Note: the PDK is modified. The flow below ran on ASAP7 with modified .lib files, in which the cells' delays, pin capacitances and power were randomly rescaled. The results are therefore not those of the original ASAP7. The other PDK files (.lef, .gds, wire RC) are unchanged.

===== config.mk =====
export PLATFORM = asap7
export DESIGN_NAME = colide_scan
export DESIGN_NICKNAME = d
export VERILOG_FILES = /design/src/rtl/colide_scan.sv
export SDC_FILE = /design/constraint.sdc
export NUM_CORES = 1
export LEC_CHECK = 0
export ABC_AREA = 1
export BC_NLDM_LIB_FILES = /design/modified/asap7sc7p5t_AO_RVT_FF_nldm_211120.lib /design/modified/asap7sc7p5t_INVBUF_RVT_FF_nldm_220122.lib /design/modified/asap7sc7p5t_OA_RVT_FF_nldm_211120.lib /design/modified/asap7sc7p5t_SIMPLE_RVT_FF_nldm_211120.lib /design/modified/asap7sc7p5t_SEQ_RVT_FF_nldm_220123.lib
export BUFFER_PORTS_ARGS = -buffer_cell BUFx2_ASAP7_75t_R
export CAP_MARGIN = 20
export CORE_MARGIN = 1.2
export CORE_UTILIZATION = 40
export CORNER = BC
export CTS_CLUSTER_SIZE = 8
export DETAILED_ROUTE_END_ITERATION = 8
export PLACE_DENSITY_LB_ADDON = 0.25
export RECOVER_POWER = 50
export SETUP_SLACK_MARGIN = 10.0
export SLEW_MARGIN = 20
export SYNTH_ARGS = -nofsm -noshare
export SYNTH_HDL_FRONTEND = slang
export SYNTH_SLANG_ARGS = --single-unit

===== constraint.sdc =====
# times in ps, capacitances in fF
create_clock -name VGA_clk -period 830 [get_ports VGA_clk]
set_input_delay 41.5 -clock VGA_clk [delete_from_list [all_inputs] [get_ports VGA_clk]]
set_output_delay 41.5 -clock VGA_clk [all_outputs]
set_load 0.5 [all_outputs]

===== src/rtl/colide_scan.sv =====
`default_nettype none
// +--------------------------------------------------------------------------+
// | colide_scan: per-frame scan of an obstacle segment table, reporting      |
// | contact on all four sides of the square object.      Revision: 1.0       |
// +--------------------------------------------------------------------------+
module colide_scan #(
  parameter int N_OBST = 10,
  parameter int X_W    = 10,
  parameter int Y_W    = 9,
  parameter int T_W    = 7,
  parameter int MARGIN = 1
) (
  input  logic                      VGA_clk,
  input  logic                      reset,
  input  logic                      wr_en,
  input  logic [$clog2(N_OBST)-1:0] wr_addr,
  input  logic                      wr_valid,
  input  logic                      wr_vert,
  input  logic [X_W-1:0]            wr_pos,
  input  logic [X_W-1:0]            wr_ini,
  input  logic [X_W-1:0]            wr_fin,
  input  logic                      start,
  input  logic [X_W-1:0]            xPos,
  input  logic [Y_W-1:0]            yPos,
  input  logic [T_W-1:0]            tamanho,
  output logic                      busy,
  output logic                      done,
  output logic                      colisao_min_y,
  output logic                      colisao_max_y,
  output logic                      colisao_min_x,
  output logic                      colisao_max_x
);

  localparam int A_W = $clog2(N_OBST);
  localparam int C_W = X_W + 1;

  typedef enum logic [1:0] {
    ST_IDLE = 2'd0,
    ST_SCAN = 2'd1,
    ST_DONE = 2'd2
  } state_t;

  state_t         state_q, state_d;
  logic [A_W-1:0] idx_q, idx_d;
  logic [X_W-1:0] x_q, x_d;
  logic [Y_W-1:0] y_q, y_d;
  logic [T_W-1:0] t_q, t_d;
  logic [3:0]     acc_q, acc_d;
  logic [3:0]     flags_q, flags_d;
  logic           done_q, done_d;

  logic [N_OBST-1:0] valid_q, valid_d;
  logic [N_OBST-1:0] vert_q, vert_d;
  logic [X_W-1:0]    pos_q [N_OBST];
  logic [X_W-1:0]    pos_d [N_OBST];
  logic [X_W-1:0]    ini_q [N_OBST];
  logic [X_W-1:0]    ini_d [N_OBST];
  logic [X_W-1:0]    fin_q [N_OBST];
  logic [X_W-1:0]    fin_d [N_OBST];

  // All compares are one bit wider than the coordinates so R/B never wrap.
  logic [C_W-1:0] x_e, y_e, r_e, b_e, r_m, b_m;
  logic [C_W-1:0] pos_e, ini_e, fin_e, pos_m;
  logic           live, is_vert, ovx, ovy;
  logic [3:0]     hit;

  always_comb begin
    valid_d = valid_q;
    vert_d  = vert_q;
    pos_d   = pos_q;
    ini_d   = ini_q;
    fin_d   = fin_q;
    if (wr_en && (int'(wr_addr) < N_OBST)) begin
      valid_d[wr_addr] = wr_valid;
      vert_d[wr_addr]  = wr_vert;
      pos_d[wr_addr]   = wr_pos;
      ini_d[wr_addr]   = wr_ini;
      fin_d[wr_addr]   = wr_fin;
    end
  end

  always_comb begin
    x_e     = C_W'(x_q);
    y_e     = C_W'(y_q);
    r_e     = x_e + C_W'(t_q);
    b_e     = y_e + C_W'(t_q);
    r_m     = r_e + C_W'(MARGIN);
    b_m     = b_e + C_W'(MARGIN);
    pos_e   = C_W'(pos_q[idx_q]);
    ini_e   = C_W'(ini_q[idx_q]);
    fin_e   = C_W'(fin_q[idx_q]);
    pos_m   = pos_e + C_W'(MARGIN);
    live    = valid_q[idx_q] && (ini_e < fin_e);
    is_vert = vert_q[idx_q];
    ovx     = (r_e > ini_e) && (x_e < fin_e);
    ovy     = (b_e > ini_e) && (y_e < fin_e);
    hit[3]  = live && !is_vert && ovx && (pos_e < y_e) && (y_e <= pos_m);
    hit[2]  = live && !is_vert && ovx && (b_e <= pos_e) && (pos_e < b_m);
    hit[1]  = live && is_vert && ovy && (pos_e < x_e) && (x_e <= pos_m);
    hit[0]  = live && is_vert && ovy && (r_e <= pos_e) && (pos_e < r_m);
  end

  always_comb begin
    state_d = state_q;
    idx_d   = idx_q;
    x_d     = x_q;
    y_d     = y_q;
    t_d     = t_q;
    acc_d   = acc_q;
    flags_d = flags_q;
    done_d  = 1'b0;
    case (state_q)
      ST_IDLE: begin
        if (start) begin
          state_d = ST_SCAN;
          x_d     = xPos;
          y_d     = yPos;
          t_d     = tamanho;
          idx_d   = '0;
          acc_d   = '0;
        end
      end
      ST_SCAN: begin
        acc_d = acc_q | hit;
        if (idx_q == A_W'(N_OBST - 1)) begin
          state_d = ST_DONE;
        end else begin
          idx_d = idx_q + A_W'(1);
        end
      end
      ST_DONE: begin
        flags_d = acc_q;
        done_d  = 1'b1;
        state_d = ST_IDLE;
      end
      default: state_d = ST_IDLE;
    endcase
  end

  always_ff @(negedge VGA_clk or posedge reset) begin
    if (reset) begin
      state_q <= ST_IDLE;
      idx_q   <= '0;
      x_q     <= '0;
      y_q     <= '0;
      t_q     <= '0;
      acc_q   <= '0;
      flags_q <= '0;
      done_q  <= 1'b0;
      valid_q <= '0;
      vert_q  <= '0;
      pos_q   <= '{default: '0};
      ini_q   <= '{default: '0};
      fin_q   <= '{default: '0};
    end else begin
      state_q <= state_d;
      idx_q   <= idx_d;
      x_q     <= x_d;
      y_q     <= y_d;
      t_q     <= t_d;
      acc_q   <= acc_d;
      flags_q <= flags_d;
      done_q  <= done_d;
      valid_q <= valid_d;
      vert_q  <= vert_d;
      pos_q   <= pos_d;
      ini_q   <= ini_d;
      fin_q   <= fin_d;
    end
  end

  assign busy          = (state_q != ST_IDLE);
  assign done          = done_q;
  assign colisao_min_y = flags_q[3];
  assign colisao_max_y = flags_q[2];
  assign colisao_min_x = flags_q[1];
  assign colisao_max_x = flags_q[0];

endmodule
`default_nettype wire


===== asap7_excerpts/config.mk =====
# From asap7/config.mk (excerpt)
# A value set with ?= is a default, which the design's own settings replace.
export DONT_USE_CELLS          = *x1p*_ASAP7* *xp*_ASAP7*
export DONT_USE_CELLS          += SDF* ICG*
export PLACE_DENSITY ?= 0.60
export MIN_ROUTING_LAYER       ?= M2
export MIN_CLK_ROUTING_LAYER   ?= M4
export MAX_ROUTING_LAYER       ?= M7

===== asap7_excerpts/tech.lef =====
# From asap7/lef/asap7_tech_1x_201209.lef (excerpt)
LAYER M1
  TYPE ROUTING ;
  DIRECTION VERTICAL ;
  PITCH 0.036 ;
  WIDTH 0.018 ;
END M1
LAYER M2
  TYPE ROUTING ;
  DIRECTION HORIZONTAL ;
  WIDTH 0.018 ;
  PITCH 0.045 0.036 ;
END M2
LAYER M3
  TYPE ROUTING ;
  DIRECTION VERTICAL ;
  PITCH 0.036 ;
  WIDTH 0.018 ;
END M3
LAYER M4
  TYPE ROUTING ;
  DIRECTION HORIZONTAL ;
  PITCH 0.048 ;
  WIDTH 0.024 ;
END M4
LAYER M5
  TYPE ROUTING ;
  DIRECTION VERTICAL ;
  PITCH 0.048 ;
  WIDTH 0.024 ;
END M5
LAYER M6
  TYPE ROUTING ;
  DIRECTION HORIZONTAL ;
  PITCH 0.064 ;
  WIDTH 0.032 ;
END M6
LAYER M7
  TYPE ROUTING ;
  DIRECTION VERTICAL ;
  PITCH 0.064 ;
  WIDTH 0.032 ;
  TYPE ROUTING ;
  DIRECTION VERTICAL ;
END M7
# From asap7/lef/asap7sc7p5t_28_R_1x_220121a.lef (excerpt)
SITE asap7sc7p5t
  CLASS CORE ;
  SIZE 0.054 BY 0.270 ;
END asap7sc7p5t

===== asap7_excerpts/setRC.tcl =====
# From asap7/setRC.tcl (excerpt)
# kohm/um and fF/um, for estimates until the routed wires are extracted.
set_layer_rc -layer M2 -resistance 4.62311E-02 -capacitance 1.84542E-01
set_layer_rc -layer M3 -resistance 3.63251E-02 -capacitance 1.53955E-01
set_layer_rc -layer M4 -resistance 2.03083E-02 -capacitance 1.89434E-01
set_layer_rc -layer M5 -resistance 1.93005E-02 -capacitance 1.71593E-01
set_layer_rc -layer M6 -resistance 1.18619E-02 -capacitance 1.76146E-01
set_layer_rc -layer M7 -resistance 1.25311E-02 -capacitance 1.47030E-01
set_wire_rc -signal -resistance 3.23151E-02 -capacitance 1.73323E-01
set_wire_rc -clock -resistance 5.13971E-02 -capacitance 1.44549E-01

===== asap7_excerpts/modified/cells.lib =====
/* modified .lib (not the original values) */
/* An excerpt, not the whole library; the values are the modified ones that the flow read. Cells:
   for some kinds of gate, the type with the most instances after synthesis of run 1. The tables are
   samples, cut to their first index points. Units and nominal conditions, the same in each file,
   are given once. Other cells, attributes and tables are omitted. */
/* /design/modified/asap7sc7p5t_AO_RVT_FF_nldm_211120.lib (modified) */
library (asap7sc7p5t_AO_RVT_FF_nldm_211120) {
  delay_model : table_lookup;
  capacitive_load_unit (1,ff);
  leakage_power_unit : "1pW";
  time_unit : "1ps";
  voltage_unit : "1V";
  nom_voltage : 0.77;
  lu_table_template (delay_template_7x7_x1) {
    variable_1 : input_net_transition;
    variable_2 : total_output_net_capacitance;
  }
  cell (AO21x1_ASAP7_75t_R) {
    area : 0.08748;
    leakage_power () {
      value : 60.6912;
    }
    pin (Y) {
      direction : output;
      function : "(A1 * A2) + (B)";
      timing () {
        related_pin : "A1";
        timing_sense : positive_unate;
        timing_type : combinational;
        cell_rise (delay_template_7x7_x1) {
          index_1 ("5, 10, 20");
          index_2 ("0.72, 1.44, 2.88");
          values ( \
            "10.2136, 12.0977, 15.4726", \
            "10.9408, 12.8281, 16.1984", \
            "12.1449, 14.0667, 17.4729" \
          );
        }
      }
    }
    pin (A1) {
      direction : input;
      capacitance : 0.700609;
    }
    pin (A2) {
      direction : input;
      capacitance : 0.716615;
    }
    pin (B) {
      direction : input;
      capacitance : 0.716943;
    }
  }
}
/* /design/modified/asap7sc7p5t_INVBUF_RVT_FF_nldm_220122.lib (modified) */
library (asap7sc7p5t_INVBUF_RVT_FF_nldm_211120) {
  lu_table_template (delay_template_7x7_x1) {
    variable_1 : input_net_transition;
    variable_2 : total_output_net_capacitance;
  }
  cell (BUFx2_ASAP7_75t_R) {
    area : 0.0729;
    leakage_power () {
      value : 87.8484;
    }
    pin (Y) {
      direction : output;
      function : "A";
      timing () {
        related_pin : "A";
        timing_sense : positive_unate;
        timing_type : combinational;
        cell_rise (delay_template_7x7_x1) {
          index_1 ("5, 10, 20");
          index_2 ("1.44, 2.88");
          values ( \
            "15.7846, 18.6293", \
            "17.6812, 20.5187", \
            "21.0425, 23.8622" \
          );
        }
      }
    }
    pin (A) {
      direction : input;
      capacitance : 0.559731;
    }
  }
  cell (INVx1_ASAP7_75t_R) {
    area : 0.04374;
    leakage_power () {
      value : 33.9208;
    }
    pin (Y) {
      direction : output;
      function : "!A";
      timing () {
        related_pin : "A";
        timing_sense : negative_unate;
        timing_type : combinational;
        cell_rise (delay_template_7x7_x1) {
          index_1 ("5, 10");
          index_2 ("0.72, 1.44, 2.88");
          values ( \
            "3.86104, 5.32916, 8.20395", \
            "4.9598, 6.57931, 9.44115" \
          );
        }
      }
    }
    pin (A) {
      direction : input;
      capacitance : 0.629019;
    }
  }
}
/* /design/modified/asap7sc7p5t_OA_RVT_FF_nldm_211120.lib (modified) */
library (asap7sc7p5t_OA_RVT_FF_nldm_211120) {
  lu_table_template (delay_template_7x7_x1) {
    variable_1 : input_net_transition;
    variable_2 : total_output_net_capacitance;
  }
  cell (OA21x2_ASAP7_75t_R) {
    area : 0.10206;
    leakage_power () {
      value : 104.186;
    }
    pin (Y) {
      direction : output;
      function : "(A1 * B) + (A2 * B)";
      timing () {
        related_pin : "A1";
        timing_sense : positive_unate;
        timing_type : combinational;
        cell_rise (delay_template_7x7_x1) {
          index_1 ("5, 10");
          index_2 ("1.44, 2.88, 5.76");
          values ( \
            "18.3049, 21.2666, 26.3398", \
            "20.0153, 22.9777, 28.0469" \
          );
        }
      }
    }
    pin (A1) {
      direction : input;
      capacitance : 0.618357;
    }
    pin (A2) {
      direction : input;
      capacitance : 0.64849;
    }
    pin (B) {
      direction : input;
      capacitance : 0.636321;
    }
  }
}
/* /design/modified/asap7sc7p5t_SIMPLE_RVT_FF_nldm_211120.lib (modified) */
library (asap7sc7p5t_SIMPLE_RVT_FF_nldm_250407) {
  lu_table_template (delay_template_7x7) {
    variable_1 : input_net_transition;
    variable_2 : total_output_net_capacitance;
  }
  power_lut_template (power_template_7x7) {
    variable_1 : input_transition_time;
    variable_2 : total_output_net_capacitance;
  }
  cell (AND3x1_ASAP7_75t_R) {
    area : 0.08748;
    cell_leakage_power : 42.5583;
    leakage_power () {
      value : 42.5583;
    }
    pin (Y) {
      direction : output;
      function : "(A * B * C)";
      timing () {
        related_pin : "A";
        timing_sense : positive_unate;
        timing_type : combinational;
        cell_rise (delay_template_7x7) {
          index_1 ("5, 10");
          index_2 ("0.72, 1.44, 2.88");
          values ( \
            "19.7223, 22.9277, 28.4011", \
            "21.2946, 24.4822, 29.9471" \
          );
        }
      }
    }
    pin (A) {
      direction : input;
      capacitance : 0.797053;
    }
    pin (B) {
      direction : input;
      capacitance : 0.747185;
    }
    pin (C) {
      direction : input;
      capacitance : 0.787409;
    }
  }
  cell (MAJx2_ASAP7_75t_R) {
    area : 0.13122;
    cell_leakage_power : 124.44;
    leakage_power () {
      value : 124.44;
    }
    pin (Y) {
      direction : output;
      function : "(A * B) + (A * C) + (B * C)";
      timing () {
        related_pin : "A";
        timing_sense : positive_unate;
        timing_type : combinational;
        cell_rise (delay_template_7x7) {
          index_1 ("5, 10, 20");
          index_2 ("1.44, 2.88");
          values ( \
            "18.7553, 21.657", \
            "20.3853, 23.2826", \
            "23.6098, 26.4984" \
          );
        }
      }
    }
    pin (A) {
      direction : input;
      capacitance : 0.574277;
    }
    pin (B) {
      direction : input;
      capacitance : 1.08811;
    }
    pin (C) {
      direction : input;
      capacitance : 0.937042;
    }
  }
  cell (NAND2x1_ASAP7_75t_R) {
    area : 0.08748;
    cell_leakage_power : 85.4367;
    leakage_power () {
      value : 85.4367;
    }
    pin (Y) {
      direction : output;
      function : "(!A) + (!B)";
      timing () {
        related_pin : "A";
        timing_sense : negative_unate;
        timing_type : combinational;
        cell_rise (delay_template_7x7) {
          index_1 ("5, 10, 20");
          index_2 ("0.72, 1.44, 2.88");
          values ( \
            "8.76308, 11.0256, 15.4237", \
            "10.6152, 12.8913, 17.3193", \
            "13.8926, 16.6007, 21.2033" \
          );
        }
      }
      internal_power () {
        related_pin : "B";
        rise_power (power_template_7x7) {
          index_1 ("5, 10");
          index_2 ("0.72, 1.44");
          values ( \
            "0.290071, 0.317141", \
            "0.264562, 0.288048" \
          );
        }
      }
    }
    pin (A) {
      direction : input;
      capacitance : 0.917133;
    }
    pin (B) {
      direction : input;
      capacitance : 0.918467;
    }
  }
  cell (NOR2x1_ASAP7_75t_R) {
    area : 0.08748;
    cell_leakage_power : 28.8999;
    leakage_power () {
      value : 28.8999;
    }
    pin (Y) {
      direction : output;
      function : "(!A * !B)";
      timing () {
        related_pin : "A";
        timing_sense : negative_unate;
        timing_type : combinational;
        cell_rise (delay_template_7x7) {
          index_1 ("5, 10, 20");
          index_2 ("0.72, 1.44");
          values ( \
            "6.24663, 7.9858", \
            "7.36866, 9.16334", \
            "8.8142, 10.9539" \
          );
        }
      }
      internal_power () {
        related_pin : "B";
        rise_power (power_template_7x7) {
          index_1 ("5, 10");
          index_2 ("0.72, 1.44, 2.88");
          values ( \
            "0.874165, 0.894367, 0.910616", \
            "0.851704, 0.868458, 0.890536" \
          );
        }
      }
    }
    pin (A) {
      direction : input;
      capacitance : 1.14391;
    }
    pin (B) {
      direction : input;
      capacitance : 1.1594;
    }
  }
  cell (OR2x2_ASAP7_75t_R) {
    area : 0.08748;
    cell_leakage_power : 60.8754;
    leakage_power () {
      value : 60.8754;
    }
    pin (Y) {
      direction : output;
      function : "(A) + (B)";
      timing () {
        related_pin : "A";
        timing_sense : positive_unate;
        timing_type : combinational;
        cell_rise (delay_template_7x7) {
          index_1 ("5, 10");
          index_2 ("1.44, 2.88");
          values ( \
            "11.8555, 13.8104", \
            "13.1509, 15.1007" \
          );
        }
      }
    }
    pin (A) {
      direction : input;
      capacitance : 0.505225;
    }
    pin (B) {
      direction : input;
      capacitance : 0.503397;
    }
  }
  cell (TIEHIx1_ASAP7_75t_R) {
    area : 0.04374;
    cell_leakage_power : 0.985924;
    leakage_power () {
      value : 0.985924;
    }
    pin (H) {
      direction : output;
      function : "1";
    }
  }
  cell (XOR2x2_ASAP7_75t_R) {
    area : 0.16038;
    cell_leakage_power : 160.874;
    leakage_power () {
      value : 160.874;
    }
    pin (Y) {
      direction : output;
      function : "(A * !B) + (!A * B)";
      timing () {
        related_pin : "A";
        timing_sense : non_unate;
        timing_type : combinational;
        cell_rise (delay_template_7x7) {
          index_1 ("5, 10");
          index_2 ("1.44, 2.88");
          values ( \
            "29.5733, 32.8831", \
            "31.4519, 34.7669" \
          );
        }
      }
    }
    pin (A) {
      direction : input;
      capacitance : 1.11533;
    }
    pin (B) {
      direction : input;
      capacitance : 1.21155;
    }
  }
}
/* /design/modified/asap7sc7p5t_SEQ_RVT_FF_nldm_220123.lib (modified) */
library (asap7sc7p5t_SEQ_RVT_FF_nldm_220123) {
  lu_table_template (delay_template_7x7) {
    variable_1 : input_net_transition;
    variable_2 : total_output_net_capacitance;
  }
  power_lut_template (passive_power_template_7x1) {
    variable_1 : input_transition_time;
  }
  cell (DFFASRHQNx1_ASAP7_75t_R) {
    area : 0.37908;
    leakage_power () {
      value : 209.738;
    }
    pin (QN) {
      direction : output;
      function : "IQN";
      timing () {
        related_pin : "CLK";
        timing_sense : non_unate;
        timing_type : rising_edge;
        cell_rise (delay_template_7x7) {
          index_1 ("5, 10");
          index_2 ("0.72, 1.44, 2.88");
          values ( \
            "34.7273, 38.0473, 43.5271", \
            "36.1515, 39.4809, 44.9634" \
          );
        }
      }
    }
    pin (CLK) {
      direction : input;
      capacitance : 0.644035;
      internal_power () {
        when : "(!D * !RESETN * !SETN * !QN)";
        rise_power (passive_power_template_7x1) {
          index_1 ("5, 10, 20");
          values ( \
            "0.32112, 0.316474, 0.311973" \
          );
        }
      }
    }
    pin (D) {
      direction : input;
      capacitance : 0.797989;
    }
    pin (RESETN) {
      direction : input;
      capacitance : 1.02772;
    }
    pin (SETN) {
      direction : input;
      capacitance : 1.49051;
    }
    ff (IQN,IQNN) {
      clear : "!SETN";
      clocked_on : "CLK";
      next_state : "!D";
      preset : "!RESETN";
    }
  }
}

The following results are with the modified .lib, not the original.
# Use of the excerpt's cells after synthesis of run 1
# synth_cells_by_type
lib_cell	n	total_area_um2
DFFASRHQNx1	361	136.848
NOR2x1	338	29.568
NAND2x1	336	29.393
AO21x1	273	23.882
INVx1	269	11.766
OA21x2	218	22.249
BUFx2	126	9.185
AND3x1	68	5.949
OR2x2	27	2.362
XOR2x2	20	3.208
MAJx2	5	0.656
TIEHIx1	1	0.044
other types (27)	438	55.623
total	2480	330.733

The following results are with the modified .lib, not the original.
==> results of run 1 <==
## routing by layer
| layer | track usage | vias to the layer above |
|---|---|---|
| M1 | - | 9074 |
| M2 | 0.226 | 14200 |
| M3 | 0.215 | 1624 |
| M4 | 0.0333 | 295 |
| M5 | 0.0316 | 0 |
| M6 | 0 | 0 |
| M7 | 0 | - |
## sequential cells by signal, indices dropped and copies added (netlist names), 4 cells and up
signal and count:
y_q 9, pos_q 100, valid_q 10, ini_q 100, idx_q 4, vert_q 10
t_q 7, flags_q 4, x_q 10, fin_q 100, acc_q 4
## placed cells by master, fill, tap and decap left out, types with 36 or more instances in the layout
master,netlist,final
AND3x1,68,67
AO21x1,273,273
AOI21x1,202,202
BUFx16f,0,48
BUFx2,126,77
DFFASRHQNx1,361,361
INVx1,269,631
NAND2x1,336,327
NOR2x1,338,338
OA21x2,218,218
OAI21x1,36,36
TIEHIx1,1,361
## layout make-up
class / count / area (um2)
fillers: 4348 / 429
flip-flops and latches: 361 / 137
clock buffers: 52 / 16.0
multi-input cells: 1674 / 168
repair buffers: 118 / 10.0
clock inverters: 365 / 16.9
well taps: 263 / 7.67
tie cells: 361 / 15.8
inverters: 277 / 12.3
## final timing paths
check                           from        end  slack (ps)  depth (start not counted)
max reg2reg                 idx_q[0]   acc_q[3]         186                         20
max                            reset  ini_q[43]         174                          3
min in group asynchronous      reset   pos_q[7]         399                          2
min reg2reg                pos_q[88]  pos_q[88]          40                          1
min                        pos_q[88]  pos_q[88]          40                          1
max in group VGA_clk        idx_q[0]   acc_q[3]         186                         20
## stage by stage
step	instance area (um2)	util	cells
after detailed placement	351	0.431	3054
after global placement	351	0.431	3054
after global routing	383	0.472	3471
after floorplan	346	-	2840
final	383	0.472	3471
after CTS	384	0.472	3470
## report_power, final
group	internal (mW)	switching [mW]
sequential	0.776	0.150
combinational	1.23	1.63
clock	0.622	0.514
total	2.63	2.29
## kinds of logic (layout without fill, tap and decap cells)
logic type / count (synthesis) / in the layout / synth area share
and+or+nand+nor: 860 / 860 / 0.239
AOI/OAI and AO/OA: 781 / 781 / 0.251
buffers and inverters: 444 / 812 / 0.0797
DFF: 361 / 361 / 0.414
xor gates and xnor gates: 25 / 25 / 0.0121
adders and majority gates: 8 / 8 / 0.00384
other: 1 / 361 / 0.000132
==> impl_results.md, run 1 <==
* Drt drc at 0
* Register area share after synthesis at 0.414
* Starting Density at 0.407
* First-pass GRT wire length at 12.7 mm
* Synth warn at 1
* Max_cap viols at 2
* Setup_tns at 0 ps
* Largest net degree at the start of global routing at 83
* Clock Path Buffers at 3
* Synth unique cells at 39
* Cell Rows at 105
* H-tree levels at 2
* Most numerous cell in the Yosys netlist: DFFASRHQNx1
* Synthesized instance count at 2480
* Slowest cell delay on critical path at 171 ps
* Post-CTS Setup Repair Bufs at 0
* Io pins at 72
* Crit. End Element: asynchronous set/reset pin
* Clock slew at reported path FFs at 6 ps
* Initial DRC Count at 487
* FF+latch count, synth at 361
* Setup violators final at 0
* Critical Path Source Type: input port
* M4 wire length at 872 um
* Die W at 31.2 um
* Peak VDD IR at 4.49 mV
* Slew Viols, Final at 225
* Nets at 3274
* Top cells by area, synth: DFFASRHQNx1 41%, NOR2x1 8.9%, NAND2x1 8.9%
* Delay-heaviest family, CP: buffers and inverters
* GPL Wtd Cong at 0.588
* Status: finished with violations
* Total power at 4.92 mW
* N_diodes at 0
* Detailed-route wire length per cell at 2.43 um
* Yosys top cell by area: DFFASRHQNx1
* Hold crit path type: flip-flop to flip-flop
* Pre-CTS setup slack at 114 ps
* PostCTS Resize Cnt at 0
* Final hold violation count at 0
* Syn avg cell area at 0.133 um2
* Tot GR Track Use at 0.104
* Total CTS buffers at 51
* Layout Skew at 11.8 ps
* Full die area at 971 um2
* M3 WL at 4.27 mm
* CTS tree: built
* Leading cell types by count after synthesis: 361 x DFFASRHQNx1, 338 x NOR2x1, 336 x NAND2x1, 273 x AO21x1, 269 x INVx1
* CTS root buf: BUFx8
* M2 Wirelength at 3.01 mm
* TritonRoute pass-1 iters at 4
* Crit path cell chain: BUFx2 > INVx1 > BUFx2
* Final wirelength at 8.45 mm
* Clk sinks at 361
* Worst path arrival time at 365 ps
* Unrepaired setup endpoints after global routing: false
* Buf/Inv on CP at 3
* Die Ht at 31.2 um
* Async S/R FF share, synth at 1.00
* Number of global-route vias before repair at 23400
* Share of layout cells above drive strength 1 at 0.160
* Clk Latency, worst-skew pair at 106 ps
* Main flop type after synthesis: DFFASRHQNx1
* CP dominant cell by count: BUFx2
* Slew headroom at -0.448
* Area grow syn2layout at 15.9%
* Leak pwr at 179 nW
* Area share of the largest cell type after synthesis at 0.414
* DR vias at 25200
* Remaining global-route overflow at 0
* Critical path class: input port to asynchronous set/reset pin
* Port Buffers at 71
* Pwr Density at 12800 nW/um2
* PnR worst setup slack at 174 ps
* DR top layer: M5
* Critical Path Slowest Stage Cell: BUFx2
* Hold WS at 39.6 ps
* Estimated wirelength of the detail-placed design at 5.53 mm
* CP Data Required Time at 539 ps
* Vias per cell at 7.25
* Hold-fix buffers at CTS at 0
* Final ANT Viol Nets at 0
* Failing checks: capacitance limit, slew limit
* Core area at 813 um2
* Worst slew pin tran at 463 ps
* Worst Path Max Fanout at 82
* Mapped Area at 331 um2
Note: power is estimated with default switching activity, not from simulation.
==> run 2, diff against run 1 <==
==> constraint.sdc (replaced) <==
# times in ps, capacitances in fF
create_clock -name VGA_clk -period 660 [get_ports VGA_clk]
set_input_delay 33 -clock VGA_clk [delete_from_list [all_inputs] [get_ports VGA_clk]]
set_output_delay 33 -clock VGA_clk [all_outputs]
set_load 0.5 [all_outputs]
The following results are with the modified .lib, not the original.
==> run 2 against run 1 <==
Effect of this change:
- clock power increased by 24%
- via count up 0.46%
- critical path depth is the same
- first-iteration DRC count is 5.3% lower
- cell count increased by 0.43%
- critical path type unchanged
- largest power group unchanged
- the flow still finishes with violations (capacitance limit, slew limit)
- hold slack got worse by 1.0 ps
- clock-buffer cell count shrank 1
- core utilization increased by 0.20 points
- sequential power increased by 25%
- global-route usage up 0.095 points
==> impl_results.md, run 2 (synthesis results as in run 1) <==
* Final wirelength at 8.53 mm (was 8.45 mm)
* Hold WS at 38.6 ps (was 39.6 ps)
* Leak pwr at 180 nW (was 179 nW)
* Pwr Density at 16000 nW/um2 (was 12800 nW/um2)
* Unrepaired setup endpoints after global routing: false (unchanged)
* Clock slew at reported path FFs at 6 ps (about the same)
* M4 wire length at 953 um (was 872 um)
* Buf/Inv on CP at 3 (unchanged)
* CP dominant cell by count: BUFx2 (unchanged)
* Area grow syn2layout at 16.4% (was 15.9%)
* Sequential share of power at 0.189 (was 0.188)
* CTS tree: built (unchanged)
* Reg-to-reg endpoint: acc_q[3] (unchanged)
* Final ANT Viol Nets at 0 (unchanged)
* Slowest cell delay on critical path at 149 ps (was 171 ps)
* M3 WL at 4.24 mm (was 4.27 mm)
* Critical path origin: reset (unchanged)
* Crit. path cell count at 3 (unchanged)
* Critical Path End: fin_q[82] (was ini_q[43])
* Hold-fix buffers at CTS at 0 (unchanged)
* Switching Power at 2.88 mW (was 2.29 mW)
* Crit. End Element: asynchronous set/reset pin (unchanged)
* Nets at 3289 (was 3274)
* Switch share at 0.467 (was 0.466)
* M2 Wirelength at 3.04 mm (was 3.01 mm)
* Slew headroom at -0.458 (was -0.448)
* Remaining global-route overflow at 0 (unchanged)
* Power share of the combinational group at 0.583 (was 0.581)
* Commonest cells after routing, fill and taps aside: 631 x INVx1, 361 x DFFASRHQNx1, 361 x TIEHIx1 (unchanged)
* DR vias at 25300 (was 25200)
* Max_cap viols at 1 (was 2)
* Pre-CTS setup slack at 59.0 ps (was 114 ps)
* HP Start: pos_q[88] (unchanged)
* Die W at 31.2 um (unchanged)
* Port Buffers at 71 (unchanged)
* Die Ht at 31.2 um (unchanged)
* Worst Path Max Fanout at 68 (was 82)
* PnR worst setup slack at 60.3 ps (was 174 ps)
* Peak VDD IR at 4.66 mV (was 4.49 mV)
* Critical path class: input port to asynchronous set/reset pin (unchanged)
* Drt drc at 0 (unchanged)
* Clock power share at 0.228 (was 0.231)
* Detailed-route wire length per cell at 2.45 um (was 2.43 um)
* Tot GR Track Use at 0.105 (was 0.104)
* Final hold violation count at 0 (unchanged)
* First-pass GRT wire length at 12.7 mm (about the same)
* Worst path arrival time at 379 ps (was 365 ps)
* Crit path cell chain: BUFx2 > INVx1 > BUFx2 (unchanged)
* Slew Viols, Final at 81 (was 225)
* Clk sinks at 361 (unchanged)
* Layout Skew at 10.1 ps (was 11.8 ps)
* Setup violators final at 0 (unchanged)
* Initial DRC Count at 461 (was 487)
* Io pins at 72 (unchanged)
* Full die area at 971 um2 (unchanged)
* Critical Path Source Type: input port (unchanged)
* Cell Rows at 105 (unchanged)
* Clk Latency, worst-skew pair at 103 ps (was 106 ps)
* Critical Path Slowest Stage Cell: INVx1 (was BUFx2)
* TritonRoute pass-1 iters at 5 (was 4)
* Estimated wirelength of the detail-placed design at 5.66 mm (was 5.53 mm)
* Core area at 813 um2 (unchanged)
* Delay-heaviest family, CP: buffers and inverters (unchanged)
* Commonest non-fill, non-tap cell in the layout: INVx1 (unchanged)
* H-tree levels at 2 (unchanged)
* Depth of the worst register-to-register path at 19 (was 20)
* Status: finished with violations (unchanged)
* PostCTS Resize Cnt at 0 (unchanged)
* Internal Power at 3.29 mW (was 2.63 mW)
* N_diodes at 0 (unchanged)
* Total CTS buffers at 51 (unchanged)
* Share of layout cells above drive strength 1 at 0.163 (was 0.160)
* Number of global-route vias before repair at 23400 (about the same)
* Vias per cell at 7.25 (about the same)
* R2r startpoint: idx_q[1] (was idx_q[0])
* CTS root buf: BUFx8 (unchanged)
* Setup_tns at 0 ps (unchanged)
* Worst slew pin tran at 466 ps (was 463 ps)
* CP Data Required Time at 439 ps (was 539 ps)
* Starting Density at 0.407 (unchanged)
* GPL Wtd Cong at 0.585 (was 0.588)
* Largest net degree at the start of global routing at 75 (was 83)
* Hold crit path type: flip-flop to flip-flop (unchanged)
* Post-CTS Setup Repair Bufs at 0 (unchanged)
* Clock Path Buffers at 3 (unchanged)
* Failing checks: capacitance limit, slew limit (unchanged)
* Regs by FF count: fin_q: 100 flops, ini_q: 100 flops, pos_q: 100 flops (unchanged)
* R2R Setup Slk at 114 ps (was 186 ps)
[run 2: metal layers]
| layer | global-route usage | share of wire |
|---|---|---|
| M6 | 0.00166 | 0.0018 |
| M2 | 0.233 | 0.36 |
| M7 | 0.000975 | 0.0011 |
| M5 | 0.0297 | 0.031 |
| M3 | 0.214 | 0.50 |
| M4 | 0.0330 | 0.11 |
[run 2: layout make-up]
cell class              count  area [um2]
fillers                  4388         428
multi-input cells        1674         168
flip-flops and latches    361         137
clock inverters           366        17.1
tie cells                 361        15.8
clock buffers              51        15.6
inverters                 277        12.3
repair buffers            133        11.8
well taps                 263        7.67
[run 2: worst min-delay path by stage]
stage | end | depth (start not counted) | slack, ps
after CTS | pos_q[88] | 1 | 39
after detailed placement | pos_q[88] | 1 | 39
after global routing | pos_q[88] | 1 | 39
after floorplan | pos_q[77] | 1 | 37
after global placement | pos_q[88] | 1 | 38
final | pos_q[88] | 1 | 39
[run 2: per-stage QoR]
stage,area [um2],instances,power (mW),util
2_1_floorplan,347,2840,4.57,-
3_3_place_gp,352,3069,4.91,0.434
4_1_cts,385,3485,6.15,0.474
3_5_place_dp,352,3069,4.94,0.434
6_report,385,3486,6.17,0.474
5_1_grt,385,3486,6.40,0.474
[run 2: power by group through the flow]
stage          Combinational (mW)  Sequential, mW  Clock [mW]
2_1_floorplan                3.26            1.10       0.209
3_5_place_dp                 3.56            1.17       0.209
4_1_cts                      3.57            1.16        1.41
5_1_grt                      3.73            1.18        1.49
6_report                     3.60            1.16        1.41
3_3_place_gp                 3.54            1.17       0.209
==> run 3, diff against run 2 <==
--- a/config.mk
+++ b/config.mk
@@ -14,7 +14,7 @@
 export CORNER = BC
 export CTS_CLUSTER_SIZE = 8
 export DETAILED_ROUTE_END_ITERATION = 8
-export PLACE_DENSITY_LB_ADDON = 0.25
+export PLACE_DENSITY_LB_ADDON = 0.15
 export RECOVER_POWER = 50
 export SETUP_SLACK_MARGIN = 10.0
 export SLEW_MARGIN = 20
The following results are with the modified .lib, not the original.
==> run 3 against run 2 <==
Effect of this change:
- the run ends with slew limit unresolved
- hold slack better by 0.28 ps
- via count is 0.17% lower
- sequential power hardly changed
- sequential share of layout area hardly changed
- first-iteration DRC count is 7.4% lower
- routed wire length is 3.7% higher
- clock skew is 0.13 ps lower
- non-clock buffer count is 5 lower
- combinational power hardly changed
- critical endpoint is now pos_q[44]
- highest routed layer is now M5
==> impl_results.md, run 3 (synthesis results as in run 1) <==
* Estimated wirelength of the detail-placed design at 5.77 mm (was 5.66 mm)
* Hold WS at 38.9 ps (was 38.6 ps)
* Die W at 31.2 um (unchanged)
* Slew headroom at -0.189 (was -0.458)
* Remaining global-route overflow at 0 (unchanged)
* Area grow syn2layout at 16.4% (about the same)
* Largest net degree at the start of global routing at 71 (was 75)
* Port Buffers at 71 (unchanged)
* Slew Viols, Final at 195 (was 81)
* R2r startpoint: idx_q[0] (was idx_q[1])
* H-tree levels at 2 (unchanged)
* Number of global-route vias before repair at 23400 (about the same)
* Final hold violation count at 0 (unchanged)
* Clock Path Buffers at 3 (unchanged)
* Critical path origin: reset (unchanged)
* Peak VDD IR at 5.04 mV (was 4.66 mV)
* Commonest non-fill, non-tap cell in the layout: INVx1 (unchanged)
* Core area at 813 um2 (unchanged)
* Starting Density at 0.407 (unchanged)
* Critical Path Source Type: input port (unchanged)
* HP Start: pos_q[77] (was pos_q[88])
* Detailed-route wire length per cell at 2.54 um (was 2.45 um)
* Post-CTS Setup Repair Bufs at 0 (unchanged)
* Unrepaired setup endpoints after global routing: false (unchanged)
* Worst Path Max Fanout at 63 (was 68)
* Io pins at 72 (unchanged)
* GPL Wtd Cong at 0.595 (was 0.585)
* Clk Latency, worst-skew pair at 104 ps (was 103 ps)
* Max_cap viols at 0 (was 1)
* Clk sinks at 361 (unchanged)
* Initial DRC Count at 427 (was 461)
* Setup_tns at 0 ps (unchanged)
* Drt drc at 0 (unchanged)
* CTS root buf: BUFx8 (unchanged)
* CP Data Required Time at 439 ps (about the same)
* Fill count at 4453 (was 4388)
* DR vias at 25200 (was 25300)
* Leak pwr at 181 nW (was 180 nW)
* Pwr Density at 16100 nW/um2 (was 16000 nW/um2)
* Worst slew pin tran at 380 ps (was 466 ps)
* Status: finished with violations (unchanged)
* PostCTS Resize Cnt at 0 (unchanged)
* Vias per cell at 7.25 (about the same)
* Cell Rows at 105 (unchanged)
* Clock slew at reported path FFs at 6 ps (about the same)
* CTS tree: built (unchanged)
* N_diodes at 0 (unchanged)
* Crit. End Element: asynchronous set/reset pin (unchanged)
* Worst path arrival time at 345 ps (was 379 ps)
* Final ANT Viol Nets at 0 (unchanged)
* Commonest cells after routing, fill and taps aside: 631 x INVx1, 361 x DFFASRHQNx1, 361 x TIEHIx1 (unchanged)
* Regs by FF count: fin_q: 100 flops, ini_q: 100 flops, pos_q: 100 flops (unchanged)
* Total CTS buffers at 51 (unchanged)
* Final wirelength at 8.84 mm (was 8.53 mm)
* TritonRoute pass-1 iters at 4 (was 5)
* Critical path class: input port to asynchronous set/reset pin (unchanged)
* Setup violators final at 0 (unchanged)
* Hold crit path type: flip-flop to flip-flop (unchanged)
* Full die area at 971 um2 (unchanged)
* Hold-fix buffers at CTS at 0 (unchanged)
* Share of layout cells above drive strength 1 at 0.162 (was 0.163)
* Tot GR Track Use at 0.109 (was 0.105)
* Die Ht at 31.2 um (unchanged)
* Failing checks: slew limit (was capacitance limit, slew limit)
* Layout Skew at 9.94 ps (was 10.1 ps)
* Nets at 3284 (was 3289)
* First-pass GRT wire length at 13.1 mm (was 12.7 mm)
[run 3: cell type report]
class	count	area, um2	area share
inverter	277	12.3	0.0319
tap	263	7.67	0.0199
timing repair buffer	128	11.7	0.0303
tie	361	15.8	0.0410
clock buffer	53	16.3	0.0422
clock inverter	364	16.6	0.0431
sequential	361	137	0.355
multi-input combinational	1674	168	0.436
[run 3: critical path, stage by stage]
cell and delay, ps:
BUFx2 13, INVx1 61, BUFx2 139, BUFx2 81
[run 3: layer usage]
layer | wire length [um] | vias to the layer above | track usage
M4 | 866 | 305 | 0.0338
M1 | - | 9093 | -
M6 | 0 | 0 | 0
M3 | 4340 | 1544 | 0.219
M7 | 0 | - | 0
M2 | 3320 | 14300 | 0.246
M5 | 313 | 0 | 0.0343
[run 3: power breakdown]
group	internal, mW	switching, mW
clock	0.789	0.641
combinational	1.54	2.06
sequential	0.974	0.192
total	3.30	2.90
[run 3: path summary, 6_finish.rpt]
check | endpoint | slack, ps | cells after the start
setup / recovery | pos_q[44] | 94 | 4
hold / removal | pos_q[77] | 39 | 1
setup reg to reg | acc_q[1] | 150 | 19
hold reg to reg | pos_q[77] | 39 | 1
max in group VGA_clk | busy | 109 | 4
min in group asynchronous | pos_q[71] | 302 | 2
[run 3: through the flow]
stage	cells	setup WS (ps)	utilization	total power, mW	area, um2
finish	3481	94.4	0.474	6.20	385
global route	3481	77.2	0.474	6.44	385
CTS	3481	100	0.474	6.19	386
detailed placement	3065	77.4	0.434	4.96	353
global placement	3063	79.3	0.433	4.94	352
floorplan	2840	80.2	-	4.57	347
